### src/rtl/regfile_pkg.sv
// Shared register-file definitions: port widths and the write-scheduler state encoding.
package regfile_pkg;

  localparam int unsigned ADDR_W = 5;
  localparam int unsigned DATA_W = 8;

  typedef enum logic [0:0] {
    StIdle,
    StClear
  } wr_state_e;

endpackage

### src/rtl/rr_arbiter.sv
// Combinational round-robin arbiter: first valid requester at or above ptr, with wrap.
module rr_arbiter #(
  parameter int unsigned NREQ = 3,
  parameter int unsigned IdxW = $clog2(NREQ)
) (
  input  logic [NREQ-1:0] valid_i,
  input  logic [IdxW-1:0] ptr_i,
  output logic [NREQ-1:0] grant_o,
  output logic [IdxW-1:0] idx_o,
  output logic            any_o
);

  logic [2*NREQ-1:0] valid_dbl;
  logic [2*NREQ-1:0] valid_rot;
  logic [IdxW:0]     sum;

  assign valid_dbl = {valid_i, valid_i};
  assign valid_rot = valid_dbl >> ptr_i;

  always_comb begin
    any_o = 1'b0;
    idx_o = '0;
    sum   = '0;
    // Bit off of the rotated vector is requester (ptr + off) mod NREQ.
    for (int off = 0; off < NREQ; off++) begin
      if (!any_o && valid_rot[off]) begin
        any_o = 1'b1;
        sum   = {1'b0, ptr_i} + (IdxW + 1)'(off);
        if (sum >= (IdxW + 1)'(NREQ)) begin
          sum = sum - (IdxW + 1)'(NREQ);
        end
        idx_o = sum[IdxW-1:0];
      end
    end
  end

  always_comb begin
    grant_o = '0;
    for (int i = 0; i < NREQ; i++) begin
      grant_o[i] = any_o && (idx_o == IdxW'(i));
    end
  end

endmodule

### src/rtl/regfile_wr_sched.sv
// Register-file write-port scheduler: round-robin writeback arbitration plus a
// clear sweep that writes zero to every register on command.
module regfile_wr_sched #(
  parameter int unsigned NREQ   = 3,
  parameter int unsigned ADDR_W = regfile_pkg::ADDR_W,
  parameter int unsigned DATA_W = regfile_pkg::DATA_W,
  parameter int unsigned NREGS  = 32
) (
  input  logic                     CLK,
  input  logic                     reset,
  input  logic [NREQ-1:0]          req_valid,
  input  logic [NREQ*ADDR_W-1:0]   req_addr,
  input  logic [NREQ*DATA_W-1:0]   req_data,
  output logic [NREQ-1:0]          req_ready,
  input  logic                     clr_start,
  output logic                     clr_busy,
  output logic                     clr_done,
  output logic                     regWr,
  output logic [ADDR_W-1:0]        WriteAddr,
  output logic [DATA_W-1:0]        WriteData
);

  import regfile_pkg::*;

  localparam int unsigned IdxW = $clog2(NREQ);
  // One extra bit so NREGS == 2**ADDR_W still has a distinct terminal count.
  localparam logic [ADDR_W:0] LastCnt = (ADDR_W + 1)'(NREGS - 1);

  wr_state_e         state_q, state_d;
  logic [ADDR_W:0]   cnt_q, cnt_d;
  logic [IdxW-1:0]   rr_q, rr_d;
  logic              regwr_q, regwr_d;
  logic [ADDR_W-1:0] waddr_q, waddr_d;
  logic [DATA_W-1:0] wdata_q, wdata_d;
  logic              busy_q, busy_d;
  logic              done_q, done_d;

  logic [NREQ-1:0]   gnt;
  logic [IdxW-1:0]   gnt_idx;
  logic              gnt_any;

  rr_arbiter #(
    .NREQ (NREQ),
    .IdxW (IdxW)
  ) u_arb (
    .valid_i (req_valid),
    .ptr_i   (rr_q),
    .grant_o (gnt),
    .idx_o   (gnt_idx),
    .any_o   (gnt_any)
  );

  always_comb begin
    state_d   = state_q;
    cnt_d     = cnt_q;
    rr_d      = rr_q;
    regwr_d   = 1'b0;
    waddr_d   = waddr_q;
    wdata_d   = wdata_q;
    busy_d    = 1'b0;
    done_d    = 1'b0;
    req_ready = '0;
    unique case (state_q)
      StIdle: begin
        if (clr_start) begin
          state_d = StClear;
          cnt_d   = '0;
          regwr_d = 1'b1;
          waddr_d = '0;
          wdata_d = '0;
          busy_d  = 1'b1;
          done_d  = (LastCnt == '0);
        end else if (gnt_any && reset) begin
          req_ready = gnt;
          regwr_d   = 1'b1;
          waddr_d   = req_addr[gnt_idx*ADDR_W +: ADDR_W];
          wdata_d   = req_data[gnt_idx*DATA_W +: DATA_W];
          rr_d      = (gnt_idx == IdxW'(NREQ - 1)) ? '0 : gnt_idx + 1'b1;
        end
      end
      StClear: begin
        // cnt_q is the address currently on the port; stage the next one.
        if (cnt_q == LastCnt) begin
          state_d = StIdle;
        end else begin
          cnt_d   = cnt_q + 1'b1;
          regwr_d = 1'b1;
          waddr_d = cnt_d[ADDR_W-1:0];
          wdata_d = '0;
          busy_d  = 1'b1;
          done_d  = (cnt_d == LastCnt);
        end
      end
      default: state_d = StIdle;
    endcase
  end

  always_ff @(posedge CLK) begin
    if (!reset) begin
      state_q <= StIdle;
      cnt_q   <= '0;
      rr_q    <= '0;
      regwr_q <= 1'b0;
      waddr_q <= '0;
      wdata_q <= '0;
      busy_q  <= 1'b0;
      done_q  <= 1'b0;
    end else begin
      state_q <= state_d;
      cnt_q   <= cnt_d;
      rr_q    <= rr_d;
      regwr_q <= regwr_d;
      waddr_q <= waddr_d;
      wdata_q <= wdata_d;
      busy_q  <= busy_d;
      done_q  <= done_d;
    end
  end

  assign regWr     = regwr_q;
  assign WriteAddr = waddr_q;
  assign WriteData = wdata_q;
  assign clr_busy  = busy_q;
  assign clr_done  = done_q;

endmodule
### config.mk
export PLATFORM = asap7
export DESIGN_NAME = regfile_wr_sched
export DESIGN_NICKNAME = d
export VERILOG_FILES = /design/src/rtl/regfile_pkg.sv /design/src/rtl/rr_arbiter.sv /design/src/rtl/regfile_wr_sched.sv
export SDC_FILE = /design/constraint.sdc
export NUM_CORES = 1
export LEC_CHECK = 0
export ABC_CLOCK_PERIOD_IN_PS = 250
export BUFFER_PORTS_ARGS = -buffer_cell BUFx4_ASAP7_75t_R
export CAP_MARGIN = 25
export CORE_MARGIN = 1
export CORE_UTILIZATION = 50
export CORNER = BC
export CTS_CLUSTER_SIZE = 40
export DETAILED_ROUTE_END_ITERATION = 7
export PLACE_DENSITY_LB_ADDON = 0.3
export SYNTH_ARGS = -nofsm -noshare
export SYNTH_HDL_FRONTEND = slang
export SYNTH_SLANG_ARGS = --single-unit
### constraint.sdc
# times in ps, capacitances in fF
create_clock -name CLK -period 250 [get_ports CLK]
set_clock_uncertainty 15 [all_clocks]
set_input_delay 50 -clock CLK [delete_from_list [all_inputs] [get_ports CLK]]
set_output_delay 50 -clock CLK [all_outputs]
set_load 10 [all_outputs]
## Word-level counts from Yosys, hierarchy flattened

Index checks and enable logic that the tools add are counted.

| operators by class | value |
|---|---|
| add/subtract/negate cells | 7 |
| multipliers | 1 |
| order comparisons | 3 |
| eq/ne operators | 7 |
| shift operators | 3 |
| multiplexer cells | 32 |
| bitwise gates (word level) | 2 |
| reduce and logical (&&, ||, !) cells | 12 |

Operators with widths:

| cell | count |
|---|---|
| $mux W8 | 3 |
| $shiftx A24 B6 Y8 | 1 |
| $pmux W8 S2 | 1 |
| $mux W5 | 3 |
| $shiftx A15 B6 Y5 | 1 |
| $mux W2 | 7 |
| $eq A6 B5 Y1 const B | 2 |
| $mux W6 | 2 |
| $pmux W6 S2 | 1 |
| $pmux W5 S2 | 1 |
| $mux W3 | 3 |
| $mux W1 | 8 |
| $add A6 B1 Y6 const B | 1 |
| $ge A3 B2 Y1 const B | 2 |
| $logic_and A1 B1 Y1 | 6 |
| $pmux W1 S2 | 3 |
| $shr A6 B2 Y3 | 1 |
| $sub A2 B2 Y2 const B | 3 |
| $mul A2 B3 Y5 const B | 1 |
| $ne A2 B2 Y1 const B | 2 |
| $reduce_and A2 Y1 | 2 |
| $add A2 B1 Y3 const B | 1 |
| $add A2 B2 Y3 const B | 1 |
| $ne A3 B3 Y1 const B | 1 |
| other kinds (8) | 10 |

| storage, ports and cells | value |
|---|---|
| bits in registers | 24 |
| bits of input ports | 45 |

## Longest topological paths before layout

Gate-level depths: netlist (run 1).

| depth | value |
|---|---|
| depth in word-level cells | 13 |
| gate-level depth with buffers | 8 |
| depth with buffers taken out | 6 |

## Cells and area by module

A second synthesis (run 1) with hierarchy kept.

| unflattened totals | value |
|---|---|
| cells, all modules | 188 |
| area total of the unflattened synthesis | 21.797 sq um |

Modules (own cells, without submodules):

| module | instances | cells an instance | area each (sq um) | seq. area each (sq um) |
|---|---|---|---|---|
| regfile_wr_sched | 1 | 174 | 20.514 | 6.998 |
| rr_arbiter | 1 | 14 | 1.283 | 0.000 |

## Least setup slack after synthesis (run 1)

No wires, ideal clock.

| path | value |
|---|---|
| path kind | input -> output |
| start point | input port req_valid[0] |
| end point | output port req_ready[0] |
| arrival | 160.8 ps |
| data required time | 185.0 ps |
| setup slack | 24.2 ps |
| cell stages on the path | 4 |
| path buffers | 0 |
| cells stage by stage | OR3x1 AND3x1 AND2x2 AND3x1 |

| on the way | value |
|---|---|
| cells in the longest elaborated chain, start to end | 13 |

Ends and longest elaborated chain:

| item | line | text |
|---|---|---|
| from (decl) | regfile_wr_sched.sv:11 | `input logic [NREQ-1:0] req_valid,` |
| $shr A6 B2 Y3 (*) | rr_arbiter.sv:18 | `assign valid_rot = valid_dbl >> ptr_i;` |
| $mux W1 | rr_arbiter.sv:26 | `if (!any_o && valid_rot[off]) begin` |
| $logic_not A1 Y1 | rr_arbiter.sv:26 |  |
| $logic_and A1 B1 Y1 | rr_arbiter.sv:26 |  |
| $mux W1 | rr_arbiter.sv:26 |  |
| $logic_not A1 Y1 | rr_arbiter.sv:26 |  |
| $logic_and A1 B1 Y1 | rr_arbiter.sv:26 |  |
| $mux W2 | rr_arbiter.sv:26 |  |
| $logic_not A2 Y1 | rr_arbiter.sv:40 | `grant_o[i] = any_o && (idx_o == IdxW'(i));` |
| $logic_and A1 B1 Y1 | rr_arbiter.sv:40 |  |
| $mux W3 (*) | regfile_wr_sched.sv:73 | `end else if (gnt_any && reset) begin` |
| $mux W3 (*) | regfile_wr_sched.sv:65 | `if (clr_start) begin` |
| $mux W3 (*) | regfile_wr_sched.sv:63 | `unique case (state_q)` |
| to (decl) | regfile_wr_sched.sv:14 | `output logic [NREQ-1:0] req_ready,` |

Mark *: on every way between the ends. The rest lies on a longest branch, timed or not.

## Final worst setup path (run 1)

| path | value |
|---|---|
| start point | register rr_q[0] |
| end point | output port req_ready[1] |

| on the way | value |
|---|---|
| cells in the longest elaborated chain, start to end | 13 |

Ends and longest elaborated chain:

| item | line | text |
|---|---|---|
| from (decl) | regfile_wr_sched.sv:31 | `logic [IdxW-1:0] rr_q, rr_d;` |
| from (signal assigned) | regfile_wr_sched.sv:111 | `rr_q <= rr_d;` |
| parallel branches: the longest is 10 deep, another holds $add A2 B1 Y3 | -- |  |
| $mux W3 (*) | regfile_wr_sched.sv:73 |  |
| $mux W3 (*) | regfile_wr_sched.sv:65 |  |
| $mux W3 (*) | regfile_wr_sched.sv:63 |  |

Every way passes the cells marked *.

==> results of run 1 <==
## through the flow
step / cells / cell area, µm² / setup WS (ps) / power, W
6_report: 285 / 29.3 / 5.68 / 0.000337
5_1_grt: 285 / 29.3 / 2.42 / 0.000344
4_1_cts: 284 / 29.2 / 1.03 / 0.000335
3_5_place_dp: 278 / 28.7 / 18.7 / 0.000280
3_3_place_gp: 278 / 28.7 / 19.9 / 0.000278
2_1_floorplan: 169 / 21.1 / 24.2 / 0.000239
## routing by layer
metal / part of all wire / global-route usage / vias up
M1: - / - / 725
M2: 0.33 / 0.167 / 950
M3: 0.49 / 0.186 / 135
M4: 0.095 / 0.0298 / 40
M5: 0.083 / 0.0350 / 0
M6: 0 / 0 / 0
M7: 0 / 0 / -
## registers in the layout, summed over array words and instances, names as in the netlist
name,count
clr_busy,1
regWr,1
rr_q,2
clr_done,1
WriteAddr,5
WriteData,8
cnt_q,6
## synthesized netlist by cell type, drive strengths merged, types with 2 or more instances
cell    number
OAI21        4
OAI22        2
OR3          5
AOI21        2
OA211        3
DFFHQN      24
NAND2        4
BUF         10
INV         26
AND3         6
NOR2         8
OA21         8
OR4          3
AO21        17
AO221        2
AO222        9
AO32         2
AND2        30
## repair_timing
| action | CTS | global route |
|---|---|---|
| setup buffers | 3 | 1 |
| gates resized for setup | 1 | 4 |
| setup endpoints to repair | 2 | 3 |
| pin swaps | 1 | 3 |
| gates cloned | 0 | 0 |
## power breakdown
group | switching [W] | total, W | internal (W)
clock | 0.0000432 | 0.0000597 | 0.0000165
sequential | 0.00000408 | 0.000156 | 0.000152
combinational | 0.0000567 | 0.000120 | 0.0000638
total | 0.000104 | 0.000337 | 0.000233
## cell type report
cell class / instances / area [µm²]
fill: 228 / 10.6
timing repair buffer: 77 / 7.68
clock buffer: 3 / 0.219
tap: 46 / 1.34
multi-input combinational: 109 / 11.9
sequential: 24 / 7.03
inverter: 26 / 1.18
## worst paths after layout
kind,to,from,depth (start not counted)
worst max-delay path,req_ready[1],rr_q[0]$_SDFFE_PN0P_,4
worst max register to register,WriteData[3]$_SDFFE_PN0P_,rr_q[0]$_SDFFE_PN0P_,7
worst min register to register,WriteAddr[1]$_SDFFE_PN0P_,WriteAddr[1]$_SDFFE_PN0P_,1
worst min-delay path,rr_q[1]$_SDFFE_PN0P_,reset,2
## cell families after synthesis
logic type,after synthesis,share of synthesized area
buf+inv,36,0.103
flops,24,0.332
compound gates,51,0.289
xor+xnor,1,0.00762
simple gates,57,0.267
==> reports/metrics.cfg, run 1 <==
[run_status]
status = finished, final reports clean

[logic_synthesis]
ys_types = 30
ys_ff_latch = 24
syn_nets = 214
yosysTopAreaCell = DFFHQNx1
synthArstFlopShare = 0
synth_cells = 169
ys_top_cells_by_area = DFFHQNx1, AND2x2, AO222x2, AO21x1, INVx1
ys_seq_area_frac = 0.332
ys_warn_count = 1
ys.flop_type = DFFHQNx1
synth_top_area_frac = 0.332
syn_area_um2 = 21.1
avgSynthCellArea_um2 = 0.125

[clock_tree]
path_clk_slew_ps = 29
cts_hold_buf = 0
cts_buffer_depth = 2
cts.sinks = 24
clkLatencyLatePin_ps = 36
cts-buffers-inserted = 3
cts_max_level = 1
cts_root_buf = BUFx2
cts_tree = built

[worst_setup_path]
crit_family = flip-flops
crit_buf_inv = 1
cp.arrival_ps = 179
criticalPathCategory = flop to output port
cp-start-kind = flop
cp_slowest_stage_delay_ps = 54
path_max_fanout = 4
rrSetupSlack_ps = 38
required_ps = 185
cp_slowest_cell = DFFHQNx2
path_cells = AOI21x1 > OA211x2 > AND3x1 > BUFx4f
worstSetupEndpointType = output port

[power]
p_per_area_nw_per_um2 = 11500
ir_worst_vdd_uv = 3590
p_leak_nw = 20.1

[layout]
area_growth_pct = 39.3
layout_commonest_cell = BUFx4
antenna_cells = 0
drive_gt1_frac = 0.586
final_cell_mix = BUFx4, INVx1, AND2x2
nNetsFinal = 286
final_core_util = 0.735

[floorplanning]
chipHeight_um = 8.49
core_um2 = 39.9
initial_core_util = 0.528
row_count = 23
io-pin-count = 64
dieArea_um2 = 72.0
die_w_um = 8.49

[detailed_routing]
routed_wl_um = 503
via_per_inst = 6.49
post_drt_wl_per_cell_um = 1.76
remaining_drc_errors = 0
wl_m4_um = 48
drt_pass1_iterations = 2
drtIter0Drc = 43
drt-m2-wl_um = 167
vias = 1850
route.m3.wl_um = 244
ant_nets = 0

[flow_run]
maxCapViolCount = 0

[timing]
tightest_slew_ps = 45.5
hold_violations = 0
final.period_utilization = 0.977
min_period_ps = 244
hold_ws_ps = 20.9
report.final.setup_viol = 0
max_freq_mhz = 4090
relSlewSlack = 0.858
final_max_slew_viol_count = 0
setup_tns_ps = 0
rsz0062_at_grt = no

[place]
numPortBuffers = 63
dp_hpwl_um = 409
gp_congestion = 0.502

[global_route]
gr-total-overflow = 0
grt_usage = 0.0862
grt_pass1_vias = 1878
grt_max_degree = 15
grt_pass1_wl_um = 782

[min_path]
hp-class = input pin to flop

(Power assumes the default switching activity.)
==> run 2: changes to the inputs <==
GPL_TIMING_DRIVEN = 0   (was not set)
PLACE_DENSITY = 0.82   (was not set)
PLACE_DENSITY_LB_ADDON = not set   (was 0.3)
==> run 2 against run 1 <==
  * Global-route usage increased by 0.27 points
  * Combinational power increased by 4%
  * Final area increased by 2.3%
  * Wire length increased by 0.99%
  * Sequential share of layout area decreased by 0.64 points
  * Sequential cell count unchanged
==> reports/metrics.cfg, run 2 (synthesized netlist as in run 1, its figures left out) <==
[global_route]
grt_usage = 0.0888  ; +0.00268
gr-total-overflow = 0  ; unchanged
grt_max_degree = 15  ; unchanged
grt_pass1_wl_um = 800  ; +2.3%
grt_pass1_vias = 1907  ; +1.5%

[timing]
final.period_utilization = 0.991  ; +0.0134
max_freq_mhz = 4040  ; -1.4%
hold_violations = 0  ; unchanged
min_period_ps = 248  ; +3.35 ps
relSlewSlack = 0.808  ; -0.0502
final_max_slew_viol_count = 0  ; unchanged
report.final.setup_viol = 0  ; unchanged
setup_ws_ps = 2.33  ; -3.35 ps
tightest_slew_ps = 61.5  ; +16.1 ps
rsz0062_at_grt = yes
hold_ws_ps = 22.5  ; +1.58 ps

[worst_setup_path]
required_ps = 185  ; about the same
criticalPathCategory = flop to output port
cp.arrival_ps = 183  ; +3 ps
cp-start-kind = flop
worstSetupEndpointType = output port
path_max_fanout = 6  ; +2
rrSetupSlack_ps = 16  ; -22 ps

[layout]
final_cell_mix = BUFx4, INVx1, DFFHQNx1
layout_commonest_cell = BUFx4
largest_register_ffs = 8  ; unchanged
drive_gt1_frac = 0.585  ; -0.000712
nNetsFinal = 287  ; +0.35%
stdcell_area_um2 = 30.0  ; +2.3%
area_growth_pct = 42.6
antenna_cells = 0  ; unchanged

[clock_tree]
cts_tree = built
path_clk_slew_ps = 32  ; +3 ps
cts_root_buf = BUFx2
clkLatencyLatePin_ps = 37  ; about the same
cts.sinks = 24  ; unchanged
cts_hold_buf = 0  ; unchanged
cts_max_level = 1  ; unchanged
cts-buffers-inserted = 3  ; unchanged
cts_buffer_depth = 2  ; unchanged

[detailed_routing]
drtIter0Drc = 55  ; +28%
via_per_inst = 6.34  ; -2.4%
drt_pass1_iterations = 4  ; +2
routed_wl_um = 508  ; +0.99%
remaining_drc_errors = 0  ; unchanged
post_drt_wl_per_cell_um = 1.77  ; +0.29%
ant_nets = 0  ; unchanged
vias = 1819  ; -1.7%

[floorplanning]
core_um2 = 39.9  ; unchanged
dieArea_um2 = 72.0  ; unchanged
chipHeight_um = 8.49  ; unchanged
die_w_um = 8.49  ; unchanged
row_count = 23  ; unchanged
initial_core_util = 0.528  ; unchanged
io-pin-count = 64  ; unchanged

[place]
numPortBuffers = 63  ; unchanged
place_ws_ps = -5.70  ; -24.4 ps
gp_congestion = 0.478  ; -4.8%
dp_hpwl_um = 416  ; +1.6%
dpl_cell_area_um2 = 28.8  ; +0.46%

[power]
p_per_area_nw_per_um2 = 11500  ; +0.55%
ir_worst_vdd_uv = 3970  ; +11%
p_leak_nw = 21.1  ; +4.7%

[flow_run]
maxCapViolCount = 0  ; unchanged

[min_path]
hp-class = input pin to flop

[run_status]
status = finished, final reports clean

==> run 2: cell count changes in the layout (fill, tap and decap cells not counted), sizes merged <==
cell / previous run / this run
INV: 26 / 27
BUF: 80 / 81
==> run 2: final timing paths <==
| kind | startpoint | end | cells after the start |
|---|---|---|---|
| min reg2reg | WriteAddr[1]$_SDFFE_PN0P_ | WriteAddr[1]$_SDFFE_PN0P_ | 1 |
| max | rr_q[1]$_SDFFE_PN0P_ | req_ready[0] | 6 |
| max reg2reg | cnt_q[0]$_SDFFE_PN0P_ | WriteData[2]$_SDFFE_PN0P_ | 8 |
| min | reset | WriteAddr[1]$_SDFFE_PN0P_ | 3 |
==> run 2: metal layers <==
metal	wire, µm	track usage	up-vias
M3	235	0.185	112
M6	0	0	0
M1	-	-	728
M5	63	0.0519	0
M7	0	0	-
M2	159	0.170	933
M4	49	0.0280	46
==> run 2: final cells by class <==
| cell class | instances | area [µm²] |
|---|---|---|
| fill | 200 | 9.89 |
| buffer | 8 | 0.904 |
| clock buffer | 3 | 0.219 |
| inverter | 26 | 1.17 |
| tap | 46 | 1.34 |
| timing repair buffer | 70 | 7.14 |
| sequential | 24 | 7.00 |
| clock inverter | 1 | 0.0729 |
| multi-input combinational | 109 | 12.2 |
==> run 2: what timing repair did <==
action,in CTS,in global routing
pin swaps,3,1
setup endpoints to repair,3,3
gates resized for setup,7,4
setup buffers,7,0
==> run 2: critical path, cell delays in order (launching register included) <==
cell and delay [ps]:
DFFHQNx1 40, BUFx3 19, AND3x1 21, OAI21x1 11
BUFx3 17, AND3x4 20, BUFx6f 16
==> run 2: power breakdown <==
part           switching, W  internal, W  leakage (nW)
combinational     0.0000590    0.0000663          17.0
clock             0.0000474    0.0000189         0.179
sequential       0.00000263     0.000152          3.91
==> run 2: through the flow <==
stage	instances	util	power, W	TNS, ps
finish	287	0.752	0.000346	0
global route	287	0.752	0.000354	-1.99
CTS	287	0.748	0.000346	0
detailed placement	278	0.722	0.000280	-11.6
global placement	278	0.722	0.000279	-7.37
floorplan	169	-	0.000239	0
==> run 3: changes to the inputs <==
ABC_CLOCK_PERIOD_IN_PS = 220   (was 250)
CORE_MARGIN = not set   (was 1)
CORE_UTILIZATION = 45   (was 50)
PLACE_DENSITY = 0.78   (was 0.82)
SYNTH_HIERARCHICAL = 1   (was not set)
SYNTH_MINIMUM_KEEP_SIZE = 0   (was not set)
clock period = 220 ps   (was 250 ps; I/O delays follow)
==> run 3 against run 2 <==
  * The flow now finishes with violations (negative setup slack)
  * Critical path depth stayed put
  * Utilization is 5.6 points lower
  * Wire length is 5.9% higher
  * Via count rose by 7.2%
  * Count of clock-buffer cells in the layout did not move
  * Final area grew 8.2%
  * Critical endpoint unchanged
  * Largest power group is now combinational cells
==> reports/metrics.cfg, run 3 <==
[run_status]
status = finished with violations
failed_checks = negative setup slack

[timing]
hold_violations = 0  ; unchanged
report.final.setup_viol = 16  ; +16
rsz0062_at_grt = yes
final_max_slew_viol_count = 0  ; unchanged
final.period_utilization = 1.08
tightest_slew_ps = 40.7  ; -20.8 ps
setup_ws_ps = -18.2  ; -20.6 ps
min_period_ps = 238
relSlewSlack = 0.873  ; +0.0651
max_freq_mhz = 4200

[clock_tree]
clkLatencyLatePin_ps = 37  ; about the same
path_clk_slew_ps = 32  ; about the same
cts_max_level = 1  ; unchanged
cts_root_buf = BUFx2
cts.sinks = 24  ; unchanged
cts_tree = built
cts_hold_buf = 0  ; unchanged
cts-buffers-inserted = 3  ; unchanged
cts_buffer_depth = 2  ; unchanged

[worst_setup_path]
worstSetupEndpointType = output port
required_ps = 161  ; -24 ps
path_max_fanout = 4  ; -2
cp_slowest_stage_delay_ps = 47  ; +6 ps
crit_family = flip-flops
cp.arrival_ps = 179  ; -3 ps
crit_buf_inv = 3  ; unchanged
path_cells = INVx2 > INVx3 > OR3x1 > OA211x2 > AND3x1 > BUFx6f
cp_slowest_cell = DFFHQNx1
criticalPathCategory = flop to output port
cp-start-kind = flop

[power]
p_per_area_nw_per_um2 = 13400  ; +16%
p_leak_nw = 22.5  ; +6.8%
total_power_w = 0.000436  ; +26%
ir_worst_vdd_uv = 2900  ; -27%

[detailed_routing]
post_drt_wl_per_cell_um = 1.72  ; -2.9%
remaining_drc_errors = 0  ; unchanged
drt_pass1_iterations = 3  ; -1
vias = 1950  ; +7.2%
routed_wl_um = 538  ; +5.9%
ant_nets = 0  ; unchanged
via_per_inst = 6.23  ; -1.7%
drtIter0Drc = 38  ; -31%

[layout]
final_cell_mix = BUFx4, INVx1, DFFHQNx1
stdcell_count = 313  ; +9.1%
layout_commonest_cell = BUFx4
largest_register_ffs = 8  ; unchanged
nNetsFinal = 309  ; +7.7%
final_core_util = 0.696  ; -0.0560
drive_gt1_frac = 0.570  ; -0.0147
area_growth_pct = 49.0
antenna_cells = 0  ; unchanged

[logic_synthesis]
avgSynthCellArea_um2 = 0.116  ; -6.9%
synth_cells = 188  ; +11%
synth_most_common_cell = INVx1
ys_warn_count = 33  ; +32
yosysTopAreaCell = DFFHQNx1
ys_ff_latch = 24  ; unchanged
synthArstFlopShare = 0  ; unchanged
synth_common_cells = INVx1, AND2x2, DFFHQNx1
ys.flop_type = DFFHQNx1
ys_seq_area_frac = 0.321  ; -0.0113
synth_top_area_frac = 0.321  ; -0.0113
syn_area_um2 = 21.8  ; +3.5%
syn_nets = 233  ; +8.9%
ys_top_cells_by_area = DFFHQNx1, AND2x2, AO21x1, OA21x2, AO22x1
ys_types = 25  ; -17%

[floorplanning]
initial_core_util = 0.467  ; -0.0604
io-pin-count = 64  ; unchanged
die_w_um = 8.96  ; +5.5%
row_count = 25  ; +8.7%
chipHeight_um = 8.96  ; +5.5%
dieArea_um2 = 80.3  ; +11%
core_um2 = 46.7  ; +17%

[place]
gp_congestion = 0.515  ; +7.7%
dp_hpwl_um = 408  ; -2.0%
numPortBuffers = 63  ; unchanged
dp_cells = 301  ; +8.3%

[global_route]
grt_pass1_vias = 1992  ; +4.5%
grt_usage = 0.0885  ; -0.000282
grt_max_degree = 15  ; unchanged
grt_pass1_wl_um = 882  ; +10%
gr-total-overflow = 0  ; unchanged

[min_path]
hp-class = input pin to flop

[flow_run]
maxCapViolCount = 0  ; unchanged

-- run 3: path summary, 6_finish.rpt --
kind	cells past startpoint	to	slack, ps	startpoint
worst min register to register	1	WriteAddr[2]$_SDFFE_PN0P_	27	WriteAddr[2]$_SDFFE_PN0P_
worst min-delay path	3	WriteAddr[2]$_SDFFE_PN0P_	18	reset
worst max register to register	11	WriteAddr[0]$_SDFFE_PN0P_	-13	rr_q[0]$_SDFFE_PN0P_
worst max-delay path	6	req_ready[0]	-18	rr_q[0]$_SDFFE_PN0P_
-- run 3: layout make-up --
type	instances	area (µm²)
well taps	50	1.46
inverters	30	1.46
repair buffers	71	7.45
fillers	252	14.2
clock inverters	1	0.0729
flip-flops and latches	24	7.01
clock buffers	3	0.219
multi-input cells	121	13.0
plain buffers	13	1.81
-- run 3: power by group --
part           internal (W)  switching (W)
sequential         0.000175     0.00000383
clock             0.0000215      0.0000547
combinational     0.0000993      0.0000815
-- run 3: repair_timing --
| action | CTS | global route |
|---|---|---|
| pin swaps | 3 | 28 |
| resized for setup | 19 | 23 |
| setup buffers | 4 | 2 |
| endpoints found under the setup margin | 17 | 19 |
| cloned | 1 | 1 |
-- run 3: per-layer routing --
layer	wire length, µm	vias to the layer above	GRT usage
M7	0	-	0
M6	0	0	0
M5	36	0	0.0379
M4	45	40	0.0435
M3	258	98	0.175
M2	197	1013	0.176
M1	-	799	-
-- run 3: metrics by stage --
stage                     area, µm²  hold WS (ps)  setup slack [ps]  setup TNS, ps
after floorplan                22.2          24.0             -8.60          -89.1
after global placement         30.1          25.4             -27.9           -425
after detailed placement       30.1          26.1             -28.2           -426
after CTS                      31.2          15.2             -17.4           -199
after global routing           32.5          17.5             -25.0           -303
final                          32.5          18.1             -18.2           -190
-- run 3: cell families after synthesis --
| group | Yosys count | share of synthesized area |
|---|---|---|
| compound gates | 66 | 0.332 |
| simple gates | 52 | 0.213 |
| buf+inv | 43 | 0.112 |
| flops | 24 | 0.321 |
| xor+xnor | 3 | 0.0221 |
-- run 3: tightest hold or removal path: stages --
cell,delay (ps)
BUFx4,17
INVx1,13
AOI211x1,10
